<file path="src/rtl/fetch_pkg.sv">
// -----------------------------------------------------------------------------
// fetch_pkg
//   Shared constants and types for the instruction-fetch stage.
//
//   Contents:
//     DATA_WIDTH_DEF  default datapath width (PC, instruction, PROGCOUNT)
//     RESET_VECTOR    PC loaded on reset
//     PC_STEP         sequential PC increment in bytes
//     PC_OFFSET       ARM visible-PC offset added to IFID_PC for PROGCOUNT
//     NOP_INSTR       bubble instruction (MOV R0,R0) placed in IR on reset/flush
//     fetch_state_t   IF/ID occupancy state: BUBBLE (no real instruction) or RUN
//     is_misaligned   helper: true when a byte address is not word aligned
// -----------------------------------------------------------------------------
package fetch_pkg;

    localparam int unsigned DATA_WIDTH_DEF = 32;
    localparam logic [31:0] RESET_VECTOR   = 32'h0000_0000;
    localparam int unsigned PC_STEP        = 4;
    localparam int unsigned PC_OFFSET      = 8;
    localparam logic [31:0] NOP_INSTR      = 32'hE1A0_0000;

    typedef enum logic {
        BUBBLE = 1'b0,
        RUN    = 1'b1
    } fetch_state_t;

    // Word alignment check on the two byte-offset bits of an address.
    function automatic logic is_misaligned(input logic [1:0] byte_ofs);
        return byte_ofs != 2'b00;
    endfunction

endpackage

</file>
<file path="src/rtl/pc_register.sv">
// -----------------------------------------------------------------------------
// pc_register
//   Program-counter flop with next-PC selection and optional branch-target
//   alignment check.
//
//   Next-PC priority at each posedge:
//     reset_n=0  -> RESET_VECTOR
//     br_taken=1 -> branch target (overrides a stall)
//     le=0       -> hold
//     otherwise  -> pc + PC_STEP (wraps modulo 2^DATA_WIDTH)
//
//   Optional feature (macro FETCH_ALIGN_CHECK_EN):
//     A taken branch to a non-word-aligned target loads the target with its
//     two low bits cleared and sets the sticky align_err flag, which only a
//     reset clears. Without the macro the target is loaded unmodified and the
//     align_err port does not exist.
//
//   Ports:
//     clk        in   1           clock
//     reset_n    in   1           synchronous reset, active-low
//     le         in   1           load enable; 0 = hold PC
//     br_taken   in   1           branch taken this cycle
//     br_target  in   DATA_WIDTH  branch target address
//     pc         out  DATA_WIDTH  current fetch address
//     align_err  out  1           sticky misaligned-target flag (macro only)
// -----------------------------------------------------------------------------
module pc_register
    import fetch_pkg::*;
#(
    parameter int unsigned           DATA_WIDTH   = fetch_pkg::DATA_WIDTH_DEF,
    parameter logic [DATA_WIDTH-1:0] RESET_VECTOR = DATA_WIDTH'(fetch_pkg::RESET_VECTOR),
    parameter int unsigned           PC_STEP      = fetch_pkg::PC_STEP
) (
    input  logic                  clk,
    input  logic                  reset_n,
    input  logic                  le,
    input  logic                  br_taken,
    input  logic [DATA_WIDTH-1:0] br_target,
`ifdef FETCH_ALIGN_CHECK_EN
    output logic                  align_err,
`endif
    output logic [DATA_WIDTH-1:0] pc
);

    logic [DATA_WIDTH-1:0] target_eff;
    logic [DATA_WIDTH-1:0] pc_seq;

    // Sequential increment; the carry out of the top bit is discarded so the
    // PC wraps from the last word back to address zero.
    assign pc_seq = pc + DATA_WIDTH'(PC_STEP);

`ifdef FETCH_ALIGN_CHECK_EN
    logic target_bad;

    always_comb begin
        target_bad = is_misaligned(br_target[1:0]);
        target_eff = {br_target[DATA_WIDTH-1:2], 2'b00};
    end
`else
    always_comb begin
        target_eff = br_target;
    end
`endif

    always_ff @(posedge clk) begin
        if (!reset_n) begin
            pc <= RESET_VECTOR;
        end else if (br_taken) begin
            pc <= target_eff;
        end else if (le) begin
            pc <= pc_seq;
        end
    end

`ifdef FETCH_ALIGN_CHECK_EN
    // Sticky: once a bad target has been seen, only reset clears the flag.
    always_ff @(posedge clk) begin
        if (!reset_n) begin
            align_err <= 1'b0;
        end else if (br_taken && target_bad) begin
            align_err <= 1'b1;
        end
    end
`endif

endmodule

</file>
<file path="src/rtl/fetch_stage.sv">
// -----------------------------------------------------------------------------
// fetch_stage
//   Instruction-fetch stage feeding register_file. Holds the program counter
//   (via pc_register), latches the fetched word into the IF/ID register and
//   drives PROGCOUNT = IFID_PC + PC_OFFSET so that R15 reads return the ARM
//   visible PC (address of the decoding instruction + 8).
//
//   Behaviour at each posedge, highest priority first:
//     RESET_N=0  : PC=RESET_VECTOR, IR=NOP, IFID_PC=0, state=BUBBLE
//     BR_TAKEN=1 : PC=BR_TARGET, IR=NOP, IFID_PC=0, state=BUBBLE (flush)
//     LE=0       : everything holds (stall)
//     otherwise  : PC+=PC_STEP, IR=INSTR_IN, IFID_PC=PC, state=RUN
//   VALID is a decode of the state (1 iff RUN).
//
//   Optional feature (macro FETCH_ALIGN_CHECK_EN): misaligned branch targets
//   are word-aligned on load and flagged on the sticky ALIGN_ERR output. The
//   ALIGN_ERR port exists only when the macro is defined.
//
//   Ports:
//     CLK        in   1           clock
//     RESET_N    in   1           synchronous reset, active-low
//     LE         in   1           load enable; 0 = stall
//     BR_TAKEN   in   1           branch resolved taken this cycle
//     BR_TARGET  in   DATA_WIDTH  branch target address
//     INSTR_IN   in   DATA_WIDTH  instruction memory data at PC_OUT
//     PC_OUT     out  DATA_WIDTH  current fetch address
//     IR         out  DATA_WIDTH  IF/ID instruction register
//     IFID_PC    out  DATA_WIDTH  address of the instruction in IR
//     PROGCOUNT  out  DATA_WIDTH  IFID_PC + PC_OFFSET (wrapping)
//     VALID      out  1           IR holds a real fetched instruction
//     ALIGN_ERR  out  1           sticky misaligned-target flag (macro only)
// -----------------------------------------------------------------------------
module fetch_stage
    import fetch_pkg::*;
#(
    parameter int unsigned           DATA_WIDTH   = fetch_pkg::DATA_WIDTH_DEF,
    parameter logic [DATA_WIDTH-1:0] RESET_VECTOR = DATA_WIDTH'(fetch_pkg::RESET_VECTOR),
    parameter int unsigned           PC_STEP      = fetch_pkg::PC_STEP,
    parameter int unsigned           PC_OFFSET    = fetch_pkg::PC_OFFSET,
    parameter logic [DATA_WIDTH-1:0] NOP_INSTR    = DATA_WIDTH'(fetch_pkg::NOP_INSTR)
) (
    input  logic                  CLK,
    input  logic                  RESET_N,
    input  logic                  LE,
    input  logic                  BR_TAKEN,
    input  logic [DATA_WIDTH-1:0] BR_TARGET,
    input  logic [DATA_WIDTH-1:0] INSTR_IN,
    output logic [DATA_WIDTH-1:0] PC_OUT,
    output logic [DATA_WIDTH-1:0] IR,
    output logic [DATA_WIDTH-1:0] IFID_PC,
    output logic [DATA_WIDTH-1:0] PROGCOUNT,
`ifdef FETCH_ALIGN_CHECK_EN
    output logic                  ALIGN_ERR,
`endif
    output logic                  VALID
);

    fetch_state_t state;

    pc_register #(
        .DATA_WIDTH   (DATA_WIDTH),
        .RESET_VECTOR (RESET_VECTOR),
        .PC_STEP      (PC_STEP)
    ) u_pc_register (
        .clk       (CLK),
        .reset_n   (RESET_N),
        .le        (LE),
        .br_taken  (BR_TAKEN),
        .br_target (BR_TARGET),
`ifdef FETCH_ALIGN_CHECK_EN
        .align_err (ALIGN_ERR),
`endif
        .pc        (PC_OUT)
    );

    // IF/ID register and occupancy FSM. A taken branch squashes whatever was
    // fetched from the wrong path, so it loads the same bubble as reset.
    always_ff @(posedge CLK) begin
        if (!RESET_N || BR_TAKEN) begin
            IR      <= NOP_INSTR;
            IFID_PC <= '0;
            state   <= BUBBLE;
        end else if (LE) begin
            IR      <= INSTR_IN;
            IFID_PC <= PC_OUT;
            state   <= RUN;
        end
    end

    assign VALID = (state == RUN);

    // ARM visible PC: two instructions ahead of the one in decode. Wraps.
    assign PROGCOUNT = IFID_PC + DATA_WIDTH'(PC_OFFSET);

endmodule
</file>
<file path="config.mk">
export PLATFORM = ihp-sg13g2
export DESIGN_NAME = fetch_stage
export DESIGN_NICKNAME = d
export VERILOG_FILES = /design/src/rtl/fetch_pkg.sv /design/src/rtl/pc_register.sv /design/src/rtl/fetch_stage.sv
export SDC_FILE = /design/constraint.sdc
export NUM_CORES = 1
export LEC_CHECK = 0
export BUFFER_PORTS_ARGS = -buffer_cell sg13g2_buf_2
export CAP_MARGIN = 15
export CELL_PAD_IN_SITES_DETAIL_PLACEMENT = 1
export CELL_PAD_IN_SITES_GLOBAL_PLACEMENT = 1
export CORE_MARGIN = 17
export CORE_UTILIZATION = 40
export CTS_CLUSTER_SIZE = 4
export DETAILED_ROUTE_END_ITERATION = 8
export PLACE_DENSITY = 0.86
export RECOVER_POWER = 25
export SYNTH_ARGS = -nofsm -noshare
export SYNTH_HDL_FRONTEND = slang
export SYNTH_HIERARCHICAL = 1
export SYNTH_SLANG_ARGS = --single-unit
</file>
<file path="constraint.sdc">
create_clock -name CLK -period 1.5 [get_ports CLK]
set_input_delay 0.075 -clock CLK [delete_from_list [all_inputs] [get_ports CLK]]
set_output_delay 0.075 -clock CLK [all_outputs]
set_load 0.02 [all_outputs]
</file>
==> impl_metrics.toml, run 1 <==
[floorplanning]
die_y_um = 188.2
io_pins = 197
core-area_um2 = 23220
fp.dieW_um = 188.2
initial_utilization_pct = 40.93
rows = 40
dieArea_um2 = 35400
n_tap_cell = 0

[final_layout]
antenna_cells = 0
syn_to_final_growth_pct = 49.36
seq_area_um2 = 4777
final_common_cell = "buf_2"
drive_gt1_share_pct = 19.92
multi_input_area_um2 = 4414
final_cell_mix = "buf_2, buf_1, tiehi, nand2_1, a21oi_1"
finalNetCount = 1094
fill_cells = 1641
fin_area_um2 = 14200
post-route-util_pct = 61.13

[clocking]
cts_buffers = 17
clock_sinks = 97
htree_levels = 4
clockBufferDepth = 2
cts-root-buf = "buf_8"
path_clk_slew_ns = 0.03
clock_latency_ns = 0.30
cts_tree = "built"

[sta]
worst_slack_ns = -0.01428
slew_headroom_pct = 87.32
fmax_ghz = 0.6604
period_share_pct = 101.0
slew_viol_final = 0
finalCriticalPeriod_ns = 1.514
rsz0062_at_grt = "true"
hold_viol = 0
tightest_slew_ns = 0.3180
final.setup_skew_ns = 0.004930
setup_viol = 3
drv_fanout = 1

[worst_setup_path]
cpMostUsedCell = "buf_1"
rr_endpoint = "u_pc_register/pc[31]"
rr_startpoint = "u_pc_register/pc[20]"
crit_arrival_ns = 1.44
reg2regPathDepth = 5
crit_required_ns = 1.42
setup.worst_path.class = "flop to primary output"
endpoint_kind = "primary output"
crit_buf_inv = 7
crit_family = "buffers and inverters"
crit_fanout = 3
startpoint_type = "flop"
reg2reg_slack_ns = 0.15
slowest_delay_ns = 0.22
crit_slowest_cell = "and4_2"
crit_chain = "and4_2 -> buf_1 -> buf_1 -> buf_1 -> buf_1 -> buf_1 -> buf_1 -> nand2_2 -> xnor2_1 -> buf_2"

[power]
max-vdd-ir-drop_mv = 7.677
p_clk_share_pct = 36.5
leakagePower_nw = 535.6
internal_power_mw = 5.519
power_mw = 6.764
powerDensity_nw_per_um2 = 476.4
sw_frac_of_total_pct = 18.40
power_frac_seq_pct = 54.2
p_comb_share_pct = 9.4
p_sw_mw = 1.245

[drt]
drc = 0
routed_wl_mm = 28.92
vias = 5673
drt_iter0_drc = 286
firstDrtPassIters = 4
avgViaCountPerCell = 5.460
ant_nets = 0
routedWlPerCell_um = 27.83

[yosys]
syn_area_per_cell_um2 = 15.74
synthFlopType = "dfrbpq_1"
seq_area_frac_synth_pct = 49.99
netlist_instances = 604
syn_area_um2 = 9506
yosys_register_bits = 97
synth_area_leader_cell = "dfrbpq_1"
synth.distinct_cells = 25
synth_warnings = 4
synth_top_area_share_pct = 49.99
synthTopCellsByArea = "dfrbpq_1, a21oi_1, nand2_1"

[placement]
dpl.hpwl_mm = 19.73
post_dp_cell_area_um2 = 12220
io_buffers = 196
gp_congestion = 0.5499

[global_routing]
grt_pass1_vias = 5811
antenna_found_initial = 0
grt_pass1_wl_mm = 42.90
grt_max_degree = 17
grt_usage_pct = 10.53
grt-ovfl-total = 0

[hold_path]
min_path_cells = 3
hp-class = "primary input to flop"
min_to = "u_pc_register/pc[27]"
holdCritStartpoint = "BR_TARGET[27]"

[run]
max_cap_violations = 0

[status]
violations = "fanout limit, setup timing"
status = "finished with violations"
## power groups by stage
stage	clock network [mW]	registers [mW]	logic (mW)
floorplan	0	3.74	0.231
CTS	2.49	3.66	0.624
detailed placement	0	3.69	0.532
global route	2.59	3.67	0.690
global placement	0	3.69	0.524
finish	2.47	3.66	0.634
## synthesized netlist by cell type (all sizes together) (9+ instances only)
library cell / instances
dfrbpq: 97
nand2: 90
a21oi: 85
nand2b: 72
buf: 45
xnor2: 28
nor3: 23
nand4: 22
o21ai: 22
and4: 21
nand3: 16
inv: 15
nor2: 14
xor2: 14
nor4: 11
or2: 9
## per-stage QoR
stage | setup TNS, ns | std cells | setup slack [ns] | hold WS, ns
final | -0.03074 | 1039 | -0.01428 | 0.01514
after global routing | -1.279 | 1039 | -0.1321 | 0.004772
after CTS | 0 | 1023 | 0.001317 | 0.001239
after detailed placement | 0 | 928 | 0.1547 | 0.2534
after global placement | 0 | 928 | 0.1949 | 0.2501
after floorplan | 0 | 699 | 0.2120 | 0.1847
## cell families after synthesis
| kind of cell | count (synthesis) | synth area share, % |
|---|---|---|
| xor+xnor | 42 | 6.413 |
| simple gates | 292 | 28.25 |
| other cells | 2 | 0.1527 |
| flops | 97 | 49.99 |
| buf+inv | 60 | 4.447 |
| compound gates | 111 | 10.75 |
## worst max path at each step
stage,start,end,slack (ns),cells past startpoint
floorplan,u_pc_register/pc[3],u_pc_register/pc[21],0.21,6
global placement,LE,u_pc_register/pc[28],0.19,6
detailed placement,IFID_PC[4],PROGCOUNT[27],0.15,7
CTS,IFID_PC[23],PROGCOUNT[29],0.001,6
global route,IFID_PC[7],PROGCOUNT[27],-0.13,7
finish,IFID_PC[6],PROGCOUNT[8],-0.01,10
## cell type report
| class | count | share of cell area (%) |
|---|---|---|
| repair buffers | 353 | 23.87 |
| flip-flops and latches | 97 | 33.65 |
| multi-input cells | 445 | 31.09 |
| clock inverters | 15 | 0.5751 |
| inverters | 15 | 0.5751 |
| tie cells | 97 | 4.958 |
| clock buffers | 17 | 5.278 |
## worst register-to-register path, stage by stage, from the launching register on
cell and delay, ns:
dfrbpq_1 0.28, nand4_1 0.23, nor4_1 0.34, buf_1 0.17, a21oi_1 0.08, nor4_1 0.12
## timing repair
| item | CTS | global route |
|---|---|---|
| setup endpoints to repair | 15 | 24 |
| setup buffers | 9 | 16 |
| endpoints found under the hold margin | 55 | 0 |
| pin swaps | 7 | 19 |
| gates resized for setup | 19 | 18 |
| hold buffers | 54 | 0 |
## per-layer routing
layer | routed length, um | global-route usage [%]
Metal5 | 0 | 0
Metal4 | 609 | 0
Metal3 | 10810 | 13.93
Metal2 | 17500 | 30.18
## flip-flops by register name, summed over array words and instances (netlist names)
name and flops:
VALID 1, IFID_PC 32, u_pc_register/pc 32, IR 32
No activity file was read; power rests on OpenSTA's default activity.
==> run 2: changes to the inputs <==
--- a/config.mk
+++ b/config.mk
@@ -13,9 +13,8 @@
 export CORE_UTILIZATION = 40
 export CTS_CLUSTER_SIZE = 4
 export DETAILED_ROUTE_END_ITERATION = 8
-export PLACE_DENSITY = 0.86
+export PLACE_DENSITY = 0.85
 export RECOVER_POWER = 25
 export SYNTH_ARGS = -nofsm -noshare
 export SYNTH_HDL_FRONTEND = slang
-export SYNTH_HIERARCHICAL = 1
 export SYNTH_SLANG_ARGS = --single-unit
==> constraint.sdc (replaced) <==
create_clock -name CLK -period 1.5 [get_ports CLK]
set_input_delay 0.075 -clock CLK [delete_from_list [all_inputs] [get_ports CLK]]
set_output_delay 0.075 -clock CLK [all_outputs]
set_load 0.05 [all_outputs]
==> run 2 against run 1 <==
Against the previous run: the flow still finishes with violations (fanout limit, setup timing); setup slack worse by 0.13 ns; synthesized cell count is 4.6% lower; global-route usage is 0.21 points higher; sequential share of layout area is 0.59 points higher; utilization is 0.68 points lower; sequential cell count stayed put; register-to-register slack worse by 0.04 ns; die area is 0.92% lower; via count is 5.4% lower; largest power group unchanged.
==> impl_metrics.toml, run 2 <==
[drt]
routed_wl_mm = 28.70
vias = 5369
ant_nets = 0
wl_metal4_um = 505
drt-metal2-wl_mm = 16.63
drc = 0
avgViaCountPerCell = 5.418
wl_metal3_mm = 11.56
firstDrtPassIters = 4
routedWlPerCell_um = 28.96
drt_iter0_drc = 323

[final_layout]
finalNetCount = 1046
fill_cells = 1573
antenna_cells = 0
syn_to_final_growth_pct = 48.46
drive_gt1_share_pct = 19.88
seq_area_um2 = 4777
final_cell_mix = "buf_2, buf_1, tiehi, nand2_1, dfrbpq_1"
largest_registers = "IFID_PC (32), IR (32), u_pc_register.pc (32)"
multi_input_area_um2 = 4139

[yosys]
syn_area_um2 = 9399
synth.most_common_cell = "dfrbpq_1"
synthFlopType = "dfrbpq_1"
synth_area_leader_cell = "dfrbpq_1"
syn_area_per_cell_um2 = 16.32
netlist_instances = 576
synth.distinct_cells = 30
synth_warnings = 1
seq_area_frac_synth_pct = 50.56
yosys_register_bits = 97
synth_commonest_cells = "dfrbpq_1, nand2_1, a21oi_1"
synth_top_area_share_pct = 50.56
synthTopCellsByArea = "dfrbpq_1, a21oi_1, nand2_1"

[status]
violations = "fanout limit, setup timing"
status = "finished with violations"

[clocking]
cts_tree = "built"
path_clk_slew_ns = 0.03
htree_levels = 4
clock_latency_ns = 0.30
clockBufferDepth = 2
cts-root-buf = "buf_8"
cts_buffers = 17
clock_sinks = 97

[sta]
fmax_ghz = 0.6095
period_share_pct = 109.4
finalCriticalPeriod_ns = 1.641
final.setup_skew_ns = 0.003356
rsz0062_at_grt = "true"
tightest_slew_ns = 0.3068
worst_slack_ns = -0.1407
slew_viol_final = 0
drv_fanout = 1
hold_viol = 0
slew_headroom_pct = 87.77
hold_ws_ns = 0.02132
setup_viol = 17

[floorplanning]
dieArea_um2 = 35080
io_pins = 197
rows = 40
core-area_um2 = 23080
die_y_um = 187.3
fp.dieW_um = 187.3
initial_utilization_pct = 40.72
n_tap_cell = 0

[power]
max-vdd-ir-drop_mv = 11.99
p_sw_mw = 1.343
power_mw = 6.862
powerDensity_nw_per_um2 = 491.8
leakagePower_nw = 564.1
power_frac_seq_pct = 53.5
p_comb_share_pct = 10.9
sw_frac_of_total_pct = 19.57
internal_power_mw = 5.519
p_clk_share_pct = 35.6

[placement]
dpl.hpwl_mm = 20.37
gp_congestion = 0.5757
io_buffers = 196

[worst_setup_path]
crit_fanout = 7
startpoint_type = "flop"
endpoint_kind = "primary output"
crit_arrival_ns = 1.57
setup.worst_path.class = "flop to primary output"
crit_required_ns = 1.42

[run]
max_cap_violations = 0

[hold_path]
hp-class = "primary input to flop"

[global_routing]
grt_usage_pct = 10.74
antenna_found_initial = 0
grt-ovfl-total = 0
grt_pass1_vias = 5636
grt_max_degree = 17
grt_pass1_wl_mm = 43.17
## run 2: changes by cell type in the layout (fill, tap and decap cells not counted), moves of 7 or more
cell | previous run | this run
inv_1 | 30 | 22
buf_8 | 3 | 16
buf_2 | 152 | 134
o21ai_1 | 22 | 30
nand2b_1 | 72 | 65
nor3_1 | 15 | 4
or2_1 | 9 | 0
xnor2_1 | 28 | 39
and4_1 | 19 | 9
nand3_1 | 16 | 23
buf_1 | 141 | 134
## run 2: metrics by stage
step	std cells	util, %	cell area (um^2)	worst slack (ns)	setup TNS (ns)
6_report	991	60.46	13950	-0.1407	-1.521
2_1_floorplan	672	-	10120	-0.01971	-0.01971
3_5_place_dp	882	51.45	11880	0.1155	0
5_1_grt	991	60.46	13950	-0.2591	-3.331
3_3_place_gp	882	51.45	11880	0.1414	0
4_1_cts	982	59.95	13840	-0.1126	-0.7877
## run 2: final timing paths
check / start / endpoint / slack [ns] / depth (start not counted)
min: BR_TARGET[4] / u_pc_register.pc[4] / 0.02 / 4
max: IFID_PC[5] / PROGCOUNT[20] / -0.14 / 9
max reg2reg: u_pc_register.pc[3] / u_pc_register.pc[16] / 0.11 / 5
min reg2reg: IR[28] / IR[28] / 0.30 / 2
## run 2: cell families after synthesis
logic type / Yosys count / share of synthesized area [%]
xor+xnor: 57 / 8.803
other cells: 1 / 0.07722
compound gates: 110 / 10.64
simple gates: 248 / 23.65
mux: 3 / 0.5792
flops: 97 / 50.56
buf+inv: 60 / 5.695
## run 2: worst max-delay path, cell delays in order (launching register included)
cell and delay [ns]:
dfrbpq_2 0.18, and4_2 0.20, nand3_1 0.10, buf_4 0.11
buf_1 0.09, nor2_2 0.14, buf_2 0.13, nand2_2 0.06
xnor2_1 0.14, buf_8 0.13
## run 2: final cells by class
class	instances	share of cell area, %
Clock buffer	17	5.371
Clock inverter	15	0.5852
Inverter	7	0.2731
Multi-Input combinational cell	418	29.66
Sequential cell	97	34.24
Tie cell	97	5.046
Timing Repair Buffer	340	24.82
## run 2: power by group through the flow
stage / Sequential, mW / Clock, mW / Combinational, mW
3_3_place_gp: 3.69 / 0 / 0.618
4_1_cts: 3.67 / 2.49 / 0.733
2_1_floorplan: 3.84 / 0 / 0.260
6_report: 3.67 / 2.44 / 0.750
5_1_grt: 3.68 / 2.58 / 0.804
3_5_place_dp: 3.70 / 0 / 0.634
## run 2: repair_timing
action                                 CTS  global route
endpoints found under the hold margin   53             0
hold buffers                            52             0
setup buffers                           17             9
pin swaps                               13            16
setup endpoints to repair               17            18
resized for setup                       31            24
## run 2: metal layers
metal	global-route usage (%)	share of wire, %
Metal2	29.06	58
Metal3	15.46	40
Metal4	0.07588	1.8
Metal5	0	0
==> run 3: changes to the inputs <==
--- a/config.mk
+++ b/config.mk
@@ -15,6 +15,7 @@
 export DETAILED_ROUTE_END_ITERATION = 8
 export PLACE_DENSITY = 0.85
 export RECOVER_POWER = 25
+export SKIP_LAST_GASP = 1
 export SYNTH_ARGS = -nofsm -noshare
 export SYNTH_HDL_FRONTEND = slang
 export SYNTH_SLANG_ARGS = --single-unit
==> run 3 against run 2 <==
Against the previous run: critical endpoint is now PROGCOUNT[16]; global-route usage is essentially flat; register-to-register slack is essentially flat; sequential power is essentially flat; the run still ends with fanout limit, setup timing unresolved; maximum frequency shrank 1.7%; first-iteration DRC count shrank 11%; clock skew is essentially flat; wire length grew 0.78%; highest routed layer is now Metal5; critical path depth shrank 1; worst hold slack lost 0.0012 ns; largest cell class unchanged; combinational power is essentially flat; utilization shrank 0.11 points; via count grew 0.20%.
==> impl_metrics.toml, run 3 (synthesis results as in run 2) <==
[status]
status = "finished with violations"
violations = "fanout limit, setup timing"

[sta]
setup_viol = 15
slew_headroom_pct = 87.83
slew_viol_final = 0
rsz0062_at_grt = "true"
worst_slack_ns = -0.1698
tightest_slew_ns = 0.3051
final.setup_skew_ns = 0.003561
drv_fanout = 1
period_share_pct = 111.3
finalCriticalPeriod_ns = 1.670
hold_viol = 0
fmax_ghz = 0.5989

[placement]
gp_congestion = 0.5757
post-place-ws_ns = 0.1155
io_buffers = 196
dpl.hpwl_mm = 20.37

[worst_setup_path]
rr_startpoint = "u_pc_register.pc[3]"
endpoint_kind = "primary output"
crit_chain = "and4_2 -> buf_1 -> buf_8 -> and3_1 -> and3_2 -> nand3_1 -> xnor2_1 -> buf_8"
cp-startpoint = "IFID_PC[5]"
rr_endpoint = "u_pc_register.pc[16]"
cpMostUsedCell = "buf_8"
reg2regPathDepth = 5
crit_arrival_ns = 1.59
crit_family = "simple AND/OR/NAND/NOR gates"
startpoint_type = "flop"
crit_slowest_cell = "and4_2"
slowest_delay_ns = 0.20
crit_required_ns = 1.42
crit_fanout = 6
setup.worst_path.class = "flop to primary output"
reg2reg_slack_ns = 0.11
crit_buf_inv = 3

[drt]
firstDrtPassIters = 4
routed_wl_mm = 28.92
ant_nets = 0
drc = 0
drt_iter0_drc = 286
routedWlPerCell_um = 29.22
vias = 5380
avgViaCountPerCell = 5.434

[clocking]
clock_latency_ns = 0.30
clockBufferDepth = 2
htree_levels = 4
cts_buffers = 17
cts_tree = "built"
clock_sinks = 97
path_clk_slew_ns = 0.03
cts-root-buf = "buf_8"

[run]
max_cap_violations = 0

[floorplanning]
core-area_um2 = 23080
rows = 40
initial_utilization_pct = 40.72
n_tap_cell = 0
fp.dieW_um = 187.3
io_pins = 197
die_y_um = 187.3
dieArea_um2 = 35080

[final_layout]
final_common_cell = "buf_2"
fill_cells = 1565
final_cell_mix = "buf_2, buf_1, tiehi, nand2_1, dfrbpq_1"
post-route-util_pct = 60.35
drive_gt1_share_pct = 19.70
syn_to_final_growth_pct = 48.18
finalNetCount = 1045
largest_registers = "IFID_PC (32), IR (32), u_pc_register.pc (32)"
antenna_cells = 0

[power]
leakagePower_nw = 566.2
max-vdd-ir-drop_mv = 11.99
power_mw = 6.865
powerDensity_nw_per_um2 = 492.9

[global_routing]
grt_pass1_wl_mm = 43.25
grt_pass1_vias = 5637
antenna_found_initial = 0
grt-ovfl-total = 0
grt_usage_pct = 10.77
grt_max_degree = 17

[hold_path]
min_path_cells = 4
hp-class = "primary input to flop"
min_to = "u_pc_register.pc[4]"
holdCritStartpoint = "BR_TARGET[4]"
==> run 3: cell types whose count changed in the layout (fill, tap and decap cells not counted), sizes merged <==
| cell | before | now |
|---|---|---|
| buf | 305 | 304 |
==> run 3: per-layer routing <==
layer	up-vias	global-route usage (%)	routed length, um
Metal5	-	0	21
Metal1	2722	-	-
Metal4	2	0.07588	818
Metal2	2537	29.19	16430
Metal3	119	15.49	11660
==> run 3: repair_timing <==
item,4_1_cts,5_1_grt
setup buffers,17,8
hold endpoints to repair,53,0
pin swaps,13,15
setup endpoints to repair,17,18
hold buffers,52,0
gates resized for setup,30,22
==> run 3: how the worst max path moves through the flow <==
| stage | end | slack (ns) | cells after the start |
|---|---|---|---|
| 2_1_floorplan | PROGCOUNT[31] | -0.02 | 8 |
| 3_3_place_gp | PROGCOUNT[31] | 0.14 | 7 |
| 3_5_place_dp | u_pc_register.pc[26] | 0.12 | 6 |
| 4_1_cts | PROGCOUNT[31] | -0.11 | 7 |
| 5_1_grt | PROGCOUNT[31] | -0.25 | 6 |
| 6_report | PROGCOUNT[16] | -0.17 | 8 |
==> run 3: layout make-up <==
class,instances,area (um^2),area share (%)
sequential,97,4776,34.29
multi-input combinational,418,4131,29.66
timing repair buffer,339,3447,24.75
clock buffer,17,749.3,5.380
tie,97,704.0,5.055
clock inverter,15,81.65,0.5862
inverter,7,38.10,0.2736
==> run 3: stage by stage <==
step           instance area (um^2)  hold WS (ns)  instances  TNS (ns)
2_1_floorplan                 10120        0.1808        672  -0.01971
3_3_place_gp                  11880        0.2443        882         0
3_5_place_dp                  11880        0.2572        882         0
4_1_cts                       13830      0.001755        982   -0.7946
5_1_grt                       13930       0.01241        990    -2.879
6_report                      13930       0.02008        990    -1.232
==> run 3: where the power goes <==
part / switching, mW / internal (mW)
Clock: 0.819 / 1.63
Combinational: 0.459 / 0.292
Sequential: 0.0683 / 3.60
==> run 3: worst register-to-register path, stage by stage (launching register included) <==
cell and delay (ns):
dfrbpq_1 0.26, and4_1 0.31, and4_1 0.28, nand4_1 0.19
xor2_1 0.14, a21oi_1 0.09
